<file path="src/rtl/matmul_if.sv">
// Byte-wide cs/rw/comdat host bus shared by the lab accelerator peripherals.
// The host side drives the strobe and write byte; the engine returns data_out.
interface matmul_if;
   logic       cs;
   logic       rw;
   logic       comdat;
   logic [7:0] data_in;
   logic [7:0] data_out;

   modport master (
      output cs, rw, comdat, data_in,
      input  data_out
   );

   modport slave (
      input  cs, rw, comdat, data_in,
      output data_out
   );
endinterface

</file>
<file path="src/rtl/matmul_engine.sv">
// Sequential N x N unsigned matrix multiplier with LANES parallel MACs.
// Host loads A/B through an auto-incrementing pointer, starts, polls, reads C.
module matmul_engine #(
   parameter int N     = 8,
   parameter int LANES = 4
) (
   input logic      clk,
   input logic      rst_n,
   matmul_if.slave  bus
);
   localparam int NN   = N * N;
   localparam int AW   = $clog2(2 * NN);
   localparam int ACCW = 16 + $clog2(N);
   localparam int GPR  = N / LANES;
   localparam int NG   = NN / LANES;
   localparam int KW   = $clog2(N);
   localparam int GW   = $clog2(NG);

   typedef enum logic [1:0] {
      S_IDLE,
      S_MAC,
      S_WB
   } state_e;

   state_e          state_q, state_d;
   logic [KW-1:0]   k_q, k_d;
   logic [GW-1:0]   g_q, g_d;
   logic [AW-1:0]   ptr_q, ptr_d;
   logic            done_q, done_d;
   logic            sat_q, sat_d;
   logic [7:0]      dout_q, dout_d;
   logic [ACCW-1:0] acc_q [LANES];
   logic [ACCW-1:0] acc_d [LANES];
   logic [15:0]     prod [LANES];
   logic [7:0]      wb_val [LANES];
   logic [7:0]      a_mem [NN];
   logic [7:0]      b_mem [NN];
   logic [7:0]      c_q [NN];
   logic            wb_en, st_en;
   logic            wr_dat, rd_dat, wr_cmd, rd_st;
   int              ri, cj0;

   assign wr_dat = bus.cs & ~bus.rw & ~bus.comdat;
   assign rd_dat = bus.cs &  bus.rw & ~bus.comdat;
   assign wr_cmd = bus.cs & ~bus.rw &  bus.comdat;
   assign rd_st  = bus.cs &  bus.rw &  bus.comdat;
   assign bus.data_out = dout_q;

   // Current group: one row, LANES adjacent columns.
   always_comb begin
      ri  = int'(g_q) / GPR;
      cj0 = (int'(g_q) % GPR) * LANES;
      for (int l = 0; l < LANES; l++) begin
         prod[l] = 16'(a_mem[ri*N + int'(k_q)])
                 * 16'(b_mem[int'(k_q)*N + cj0 + l]);
         if (sat_q && |acc_q[l][ACCW-1:8]) begin
            wb_val[l] = 8'hFF;
         end else begin
            wb_val[l] = acc_q[l][7:0];
         end
      end
   end

   always_comb begin
      state_d = state_q;
      k_d     = k_q;
      g_d     = g_q;
      ptr_d   = ptr_q;
      done_d  = done_q;
      sat_d   = sat_q;
      dout_d  = dout_q;
      wb_en   = 1'b0;
      st_en   = 1'b0;
      for (int l = 0; l < LANES; l++) acc_d[l] = acc_q[l];

      unique case (state_q)
         S_MAC: begin
            for (int l = 0; l < LANES; l++) begin
               acc_d[l] = (k_q == '0 ? '0 : acc_q[l])
                        + ACCW'(prod[l]);
            end
            k_d = k_q + 1'b1;
            if (k_q == KW'(N - 1)) state_d = S_WB;
         end
         S_WB: begin
            wb_en = 1'b1;
            k_d   = '0;
            if (g_q == GW'(NG - 1)) begin
               state_d = S_IDLE;
               done_d  = 1'b1;
               g_d     = '0;
            end else begin
               state_d = S_MAC;
               g_d     = g_q + 1'b1;
            end
         end
         default: ;
      endcase

      if (wr_dat) begin
         ptr_d = ptr_q + 1'b1;
         st_en = (state_q == S_IDLE);
      end
      if (rd_dat) begin
         ptr_d  = ptr_q + 1'b1;
         dout_d = ptr_q[AW-1] ? 8'h00 : c_q[ptr_q[AW-2:0]];
      end
      if (rd_st) begin
         dout_d = {state_q != S_IDLE, done_q, sat_q, 5'b0};
      end

      // CLEAR overrides a same-cycle write-back.
      if (wr_cmd) begin
         unique case (1'b1)
            !bus.data_in[7]: begin
               ptr_d = bus.data_in[AW-1:0];
            end
            bus.data_in[7:6] == 2'b10: begin
               if (state_q == S_IDLE) begin
                  state_d = S_MAC;
                  k_d     = '0;
                  g_d     = '0;
                  sat_d   = bus.data_in[0];
                  done_d  = 1'b0;
               end
            end
            bus.data_in[7:6] == 2'b11: begin
               state_d = S_IDLE;
               k_d     = '0;
               g_d     = '0;
               done_d  = 1'b0;
               ptr_d   = '0;
               wb_en   = 1'b0;
            end
         endcase
      end
   end

   always_ff @(posedge clk or negedge rst_n) begin
      if (!rst_n) begin
         state_q <= S_IDLE;
         k_q     <= '0;
         g_q     <= '0;
         ptr_q   <= '0;
         done_q  <= 1'b0;
         sat_q   <= 1'b0;
         dout_q  <= 8'h00;
         for (int l = 0; l < LANES; l++) acc_q[l] <= '0;
      end else begin
         state_q <= state_d;
         k_q     <= k_d;
         g_q     <= g_d;
         ptr_q   <= ptr_d;
         done_q  <= done_d;
         sat_q   <= sat_d;
         dout_q  <= dout_d;
         for (int l = 0; l < LANES; l++) acc_q[l] <= acc_d[l];
      end
   end

   always_ff @(posedge clk or negedge rst_n) begin
      if (!rst_n) begin
         for (int e = 0; e < NN; e++) c_q[e] <= 8'h00;
      end else if (wb_en) begin
         for (int l = 0; l < LANES; l++) begin
            c_q[ri*N + cj0 + l] <= wb_val[l];
         end
      end
   end

   // Operand storage needs no reset; contents are undefined until loaded.
   always_ff @(posedge clk) begin
      if (st_en) begin
         if (ptr_q[AW-1]) b_mem[ptr_q[AW-2:0]] <= bus.data_in;
         else             a_mem[ptr_q[AW-2:0]] <= bus.data_in;
      end
   end
endmodule

</file>
<file path="src/flat_wrapper.sv">
// flat-port wrapper written by rule: the top's interface ports become plain ports
module matmul_engine_flat 
#(
   parameter int N     = 8,
   parameter int LANES = 4
)
  (clk, rst_n, bus_cs, bus_rw, bus_comdat, bus_data_in, bus_data_out);
  matmul_if bus_i ();
  input logic clk;
  input logic rst_n;
  input wire logic [$bits(bus_i.cs)-1:0] bus_cs;
  input wire logic [$bits(bus_i.rw)-1:0] bus_rw;
  input wire logic [$bits(bus_i.comdat)-1:0] bus_comdat;
  input wire logic [$bits(bus_i.data_in)-1:0] bus_data_in;
  output wire logic [$bits(bus_i.data_out)-1:0] bus_data_out;
  assign bus_i.cs = bus_cs;
  assign bus_i.rw = bus_rw;
  assign bus_i.comdat = bus_comdat;
  assign bus_i.data_in = bus_data_in;
  assign bus_data_out = bus_i.data_out;
  matmul_engine #(.N(N), .LANES(LANES)) u_core (.clk(clk), .rst_n(rst_n), .bus(bus_i));
endmodule
</file>
<file path="config.mk">
export PLATFORM = asap7
export DESIGN_NAME = matmul_engine_flat
export DESIGN_NICKNAME = d
export VERILOG_FILES = /design/src/rtl/matmul_if.sv /design/src/rtl/matmul_engine.sv /design/src/flat_wrapper.sv
export SDC_FILE = /design/constraint.sdc
export NUM_CORES = 2
export LEC_CHECK = 0
export BUFFER_PORTS_ARGS = -buffer_cell BUFx2_ASAP7_75t_R
export CAP_MARGIN = 20
export CORE_UTILIZATION = 30
export CORNER = TC
export CTS_CLUSTER_DIAMETER = 5
export DETAILED_ROUTE_END_ITERATION = 16
export GPL_TIMING_DRIVEN = 0
export PLACE_DENSITY = 0.48
export SYNTH_ARGS = -nofsm -noshare
export SYNTH_HDL_FRONTEND = slang
export SYNTH_SLANG_ARGS = --single-unit
</file>
<file path="constraint.sdc">
# times in ps, capacitances in fF
create_clock -name clk -period 1440 [get_ports clk]
set_input_delay 144 -clock clk [delete_from_list [all_inputs] [get_ports clk]]
set_output_delay 144 -clock clk [all_outputs]
set_load 5 [all_outputs]
</file>
**Yosys cells after proc, flatten, opt, wreduce, memory -nomap -nowiden**

Memories as Yosys holds them, arrays and structs flattened.
Index checks and enable logic that the tools add are counted.

- $add $sub $neg: 16
- Multipliers: 4
- Divide/modulo/power cells: 0
- Order comparisons: 9
- Equality and inequality tests: 6
- Shifts and indexed selects: 0
- Muxes and demuxes: 60
- Bitwise gates (word level): 13
- Reduce and logical (&&, ||, !) cells: 18

Operators by type and width:

| operator | number |
|---|---|
| bitwise mux 512 bit | 4 |
| demux 8 bit (select 6 bit) | 4 |
| >= comparator 32 x 7 -> 1 bit (second input constant) | 4 |
| less-than comparator 32 x 1 -> 1 bit (second input constant) | 4 |
| inverter 32 bit | 4 |
| two-way mux 8 bit | 13 |
| adder 19 x 16 -> 19 bit | 4 |
| two-way mux 19 bit | 4 |
| adder 32 x 3 -> 32 bit (second input constant) | 2 |
| multiplier 8 x 8 -> 16 bit | 4 |
| binary-select mux 8 bit (select 6 bit) | 1 |
| OR reduction 11 bit | 4 |
| adder 32 x 2 -> 32 bit (second input constant) | 1 |
| two-way mux 7 bit | 3 |
| two-way mux 4 bit | 4 |
| two-way mux 1 bit | 15 |
| one-hot mux 7 bit (2 select lines) | 1 |
| adder 6 x 3 -> 6 bit | 2 |
| adder 6 x 3 -> 6 bit (second input constant) | 2 |
| one-hot mux 3 bit (2 select lines) | 2 |
| logical AND 1 bit | 8 |
| one-hot mux 2 bit (2 select lines) | 2 |
| one-hot mux 4 bit (2 select lines) | 1 |
| adder 6 x 3 -> 7 bit | 1 |
| 20 further kinds | 32 |

- Flip-flop bits (word level): 614
- Bits in latches: 0
- Memory bits (writable): 1,024
- Memory bits (read-only): 0
- Bits of input ports: 13
- Output and inout bits: 8
- Logic and storage cells: 203
- Memories kept: 2

Memory list:

| name | words | bits a word | read ports | clocked after memory_dff | write ports | RTL line | RTL |
|---|---|---|---|---|---|---|---|
| u_core.a_mem | 64 | 8 | 1 | 0 | 1 | matmul_engine.sv:36 | `logic [7:0] a_mem [NN];` |
| u_core.b_mem | 64 | 8 | 4 | 0 | 1 | matmul_engine.sv:37 | `logic [7:0] b_mem [NN];` |

**Logic depth before layout (Yosys ltp)**

- Depth after elaboration: 10
- Mapped depth: 43
- Mapped depth without buffers: 33

**Least setup slack after synthesis**

Ideal clock, no wire load.

- Kind: register -> register
- From: reg u_core.k_q[1]
- To: reg u_core.acc_q[75] in the netlist's numbering
- Library setup time: 18.9 ps
- Data arrival time: 1,307.3 ps
- Required time: 1,421.1 ps
- Slack: 113.9 ps
- Stages on the path, launching flop included: 41
- Buffers on the path: 11
- Period minus slack after synthesis: 1,326.1 ps
- Cells stage by stage: DFFASRHQNx1 -> BUFx2 -> BUFx3 -> BUFx2 -> BUFx2 -> BUFx2 -> BUFx2 -> BUFx2 -> BUFx2 -> BUFx2 -> BUFx2 -> OA211x2 -> OR3x1 -> OAI21x1 -> OA211x2 -> AO21x1 -> BUFx2 -> AND2x2 -> [5 not listed] -> FAx1 -> INVx1 -> FAx1 -> MAJx2 -> MAJx2 -> MAJx2 -> MAJx2 -> MAJx2 -> MAJx2 -> MAJx2 -> MAJx2 -> OA21x2 -> OA21x2 -> OA22x2 -> MAJx2 -> AO21x1 -> OAI21x1 -> OA21x2

- Longest elaborated chain between the ends: 4
- Elaborated cells between the ends (all ways): 8
- Those cells by class: add/sub (3); mul (1); mux (1); reduce/logical (1); memory (2)

RTL lines:

| element | RTL line | RTL |
|---|---|---|
| start: declaration | matmul_engine.sv:26 | `logic [KW-1:0] k_q, k_d;` |
| start signal: assignment | matmul_engine.sv:151 | `k_q <= k_d;` |
| adder 6 x 3 -> 6 bit (on tied branches) | matmul_engine.sv:54, matmul_engine.sv:55 |  |
| memory (64 x 8 bit) (on tied branches) | - |  |
| multiplier 8 x 8 -> 16 bit | matmul_engine.sv:55 | `* 16'(b_mem[int'(k_q)*N + cj0 + l]);` |
| adder 19 x 16 -> 19 bit * | matmul_engine.sv:80 | `+ ACCW'(prod[l]);` |
| end: declaration | matmul_engine.sv:32 | `logic [ACCW-1:0] acc_q [LANES];` |

Mark *: on every way between the ends. The rest lies on a longest branch, timed or not.
A chain may end at the register's enable or synchronous reset.

**Worst setup path after layout**

Ends and elaborated chain as after synthesis.

==> results_dict.tcl <==
set metrics [dict create \
    status "finished clean" \
    die_h_um 67.1 \
    cts.reportedPaths.clkPinSlew_ps 12 \
    fin_crit_sh 0.993 \
    drv_cap 0 \
    drive_gt1_frac 0.325 \
    cp_max_fo 19 \
    end_kind "flop" \
    syn2layout_area_growth_pct 17.8 \
    grt_max_degree 88 \
    syn_inst 9257 \
    htreeDepth 5 \
    synth-compound-area-share 0.243 \
    cp_slowest_cell "DFFASRHQNx1" \
    gr-usage-m2 0.293 \
    antennaDiodeCount 0 \
    cts.path.max_buffers 4 \
    synth_area_sq_um 1270 \
    wl_per_cell_um 4.60 \
    die_w_um 67.1 \
    synth_seq_cells 1638 \
    synth_adder_area_share 0.0365 \
    drt_pass1_iterations 5 \
    layout.nets 10410 \
    seq_area_frac_synth 0.418 \
    timing.slew.headroom 0.115 \
    clock_sinks 1638 \
    dp_hpwl_um 36800 \
    synth-xor-area-share 0.0287 \
    grt_pass1_vias 82504 \
    grt_use_m3 0.264 \
    grt_overflow 0 \
    cts_buffers 290 \
    placed_cells 10614 \
    busiest_layer "M2" \
    use_m4 0.0597 \
    gp_congestion 0.655 \
    cts.hold.buffers_added 0 \
    routed_wl_um 51500 \
    tightest_slew_ps 283 \
    fmax_ghz 0.699 \
    grt_pass1_wl_um 67200 \
    synth_comb_area_leader "compound AO/OA/AOI/OAI gates" \
    initial_core_util 0.302 \
    async_flop_share 0.375 \
    port_buffers 14 \
    num_vias 100151 \
    viasPerCell 8.96 \
    crit_top_cell "MAJx2" \
    cts_tree "built" \
    clkLatencyLatePin_ps 137 \
    io_pins 21 \
    syn_area_per_cell_sq_um 0.137 \
    arrival_ps 1534 \
    synth-simple-area-share 0.205 \
    rsz0062_at_grt "true" \
    coreArea_sq_um 4210 \
    hold_class "input port to asynchronous set/reset pin" \
    worstPathRequired_ps 1543 \
    layout.cells.non_filler 11175 \
    synth-main-ff-cell "DFFHQNx1" \
    crit_type "flop to flop" \
    yosys_warnings 1 \
    hold_viol 0 \
    reg2reg_depth 39 \
    final_antenna_net_count 0 \
    cp-start-kind "flop" \
    synth_cell_types 51 \
    cpPeakStageDelay_ps 70 \
    startpoint "u_core.k_q[1]$_DFF_PN0_" \
    root_buffer "BUFx16f" \
    fin_skew_ps 21.8 \
    die-area_sq_um 4500 \
    r2r_start "u_core.k_q[1]$_DFF_PN0_" \
    setup_viol 0 \
    drcViolationCount 0 \
    period_minus_slack_ps 1431 \
    finalMaxSlewViolations 0 \
    rows 240 \
    fillCellCount 19324 \
    drt_iter0_drc 2568 \
    track_usage 0.132 \
]
[cells in the final DEF (no fill, tap or decap), types with 72 or more instances in the layout]
cell type | synthesis | routed
AO21x1 | 1304 | 1303
NOR2x1 | 1169 | 1169
DFFHQNx1 | 1024 | 1024
BUFx2 | 849 | 805
NAND2x1 | 781 | 778
OA21x2 | 618 | 618
DFFASRHQNx1 | 614 | 614
TIEHIx1 | 1 | 614
INVx1 | 440 | 438
AND2x2 | 405 | 403
BUFx24 | 0 | 294
OAI22x1 | 262 | 262
OA211x2 | 251 | 251
AND3x1 | 225 | 223
FAx1 | 181 | 181
XNOR2x2 | 160 | 160
OR2x2 | 140 | 140
BUFx3 | 27 | 100
OR3x1 | 101 | 99
OR4x1 | 94 | 94
OA22x2 | 83 | 83
MAJx2 | 72 | 72
[registers in the layout (all words and copies together) (netlist names)]
name and count:
u_core.a_mem 512, u_core.acc_q 76, u_core.b_mem 512, u_core.bus.data_out 8, u_core.c_q 512, u_core.done_q 1, u_core.g_q 4, u_core.k_q 3
u_core.ptr_q 7, u_core.sat_q 1, u_core.state_q 2
[metal layers]
metal | vias to the layer above | wire, um
M6 | 0 | 52
M3 | 7970 | 24400
M7 | - | 0
M2 | 58998 | 18700
M5 | 29 | 1630
M4 | 945 | 6710
M1 | 32209 | -
[per-stage QoR]
step	setup TNS (ps)	utilization	setup slack, ps	cell area [sq um]	hold WS (ps)
after floorplan	0	-	114	1300	57.7
after global placement	-4661	0.313	-334	1320	61.6
after detailed placement	-4758	0.314	-340	1320	61.2
after CTS	0	0.354	0.361	1490	24.7
after global routing	-12.2	0.355	-12.2	1500	38.8
final	0	0.355	9.47	1500	44.2
[worst paths after layout]
kind,to,slack (ps)
min,u_core.c_q[181]$_DFFE_PN0P_,44
max,u_core.acc_q[75]$_DFFE_PN0P_,9
max reg2reg,u_core.acc_q[75]$_DFFE_PN0P_,9
min in group clk,u_core.b_mem[42][0]$_DFFE_PP_,56
max in group asynchronous,u_core.acc_q[15]$_DFFE_PN0P_,984
min reg2reg,u_core.done_q$_DFF_PN0_,64
[what timing repair did]
item | in CTS | in global routing
endpoints found under the hold margin | 0 | 0
pin swaps | 14 | 19
setup endpoints to repair | 45 | 6
setup buffers | 24 | 28
resized for setup | 129 | 59
[cells by family after synthesis]
| logic type | after synthesis |
|---|---|
| buffers and inverters | 1335 |
| flip-flops | 1638 |
| XOR/XNOR | 227 |
| AND/OR/NAND/NOR | 2948 |
| adder cells (fa/ha/maj) | 253 |
| other | 1 |
| AO/OA/AOI/OAI | 2855 |
[synth_stat cells (4+ instances only)]
| master | count | area [sq um] |
|---|---|---|
| AOI221x1 | 27 | 5.51 |
| NOR3x1 | 5 | 0.802 |
| OAI21x1 | 42 | 4.90 |
| AND4x1 | 13 | 1.33 |
| OA33x2 | 10 | 1.46 |
| BUFx2 | 849 | 61.9 |
| NOR2x1 | 1169 | 102 |
| OR4x1 | 94 | 9.59 |
| NAND2x1 | 781 | 68.3 |
| OA221x2 | 4 | 0.933 |
| AO21x1 | 1304 | 114 |
| AOI22x1 | 9 | 1.31 |
| OR3x1 | 101 | 8.84 |
| AOI211x1 | 23 | 4.02 |
| BUFx3 | 27 | 2.36 |
| FAx1 | 181 | 36.9 |
| AO32x1 | 8 | 0.933 |
| INVx1 | 440 | 19.2 |
| OR2x2 | 140 | 12.2 |
| OA22x2 | 83 | 12.1 |
| BUFx12f | 5 | 1.31 |
| BUFx6f | 9 | 1.31 |
| AO211x2 | 6 | 1.40 |
| OA211x2 | 251 | 29.3 |
| DFFASRHQNx1 | 614 | 233 |
| AO22x1 | 43 | 5.64 |
| XOR2x2 | 66 | 10.6 |
| AO221x1 | 40 | 5.83 |
| OA21x2 | 618 | 63.1 |
| AND3x1 | 225 | 19.7 |
| AO222x2 | 10 | 1.75 |
| AND2x2 | 405 | 35.4 |
| AOI21x1 | 38 | 4.43 |
| AO31x2 | 12 | 2.80 |
| DFFHQNx1 | 1024 | 299 |
| OA222x2 | 59 | 10.3 |
| BUFx4f | 4 | 0.467 |
| MAJx2 | 72 | 9.45 |
| XNOR2x2 | 160 | 25.7 |
| OAI22x1 | 262 | 38.2 |
| AND5x1 | 7 | 0.816 |
[critical path, delay by kind of cell (launching register included)]
family | cells | cell delay (ps)
compound gates | 8 | 212
xor+xnor | 1 | 42
fa+ha+maj | 13 | 470
buf+inv | 11 | 331
flops | 1 | 70
simple gates | 6 | 192
[cell type report]
cell class	instances	area, sq um	share of cell area
multi-input cells	6283	653	0.436
well taps	722	21.1	0.0141
clock inverters	116	17.1	0.0114
repair buffers	74	9.23	0.00616
inverters	441	19.4	0.0129
clock buffers	413	149	0.0997
tie cells	614	26.9	0.0179
plain buffers	874	70.2	0.0469
flip-flops and latches	1638	531	0.355
Power is left out: the tool's default activity adds up to more than one toggle a clock period on the data nets, which glitch-free logic cannot reach.
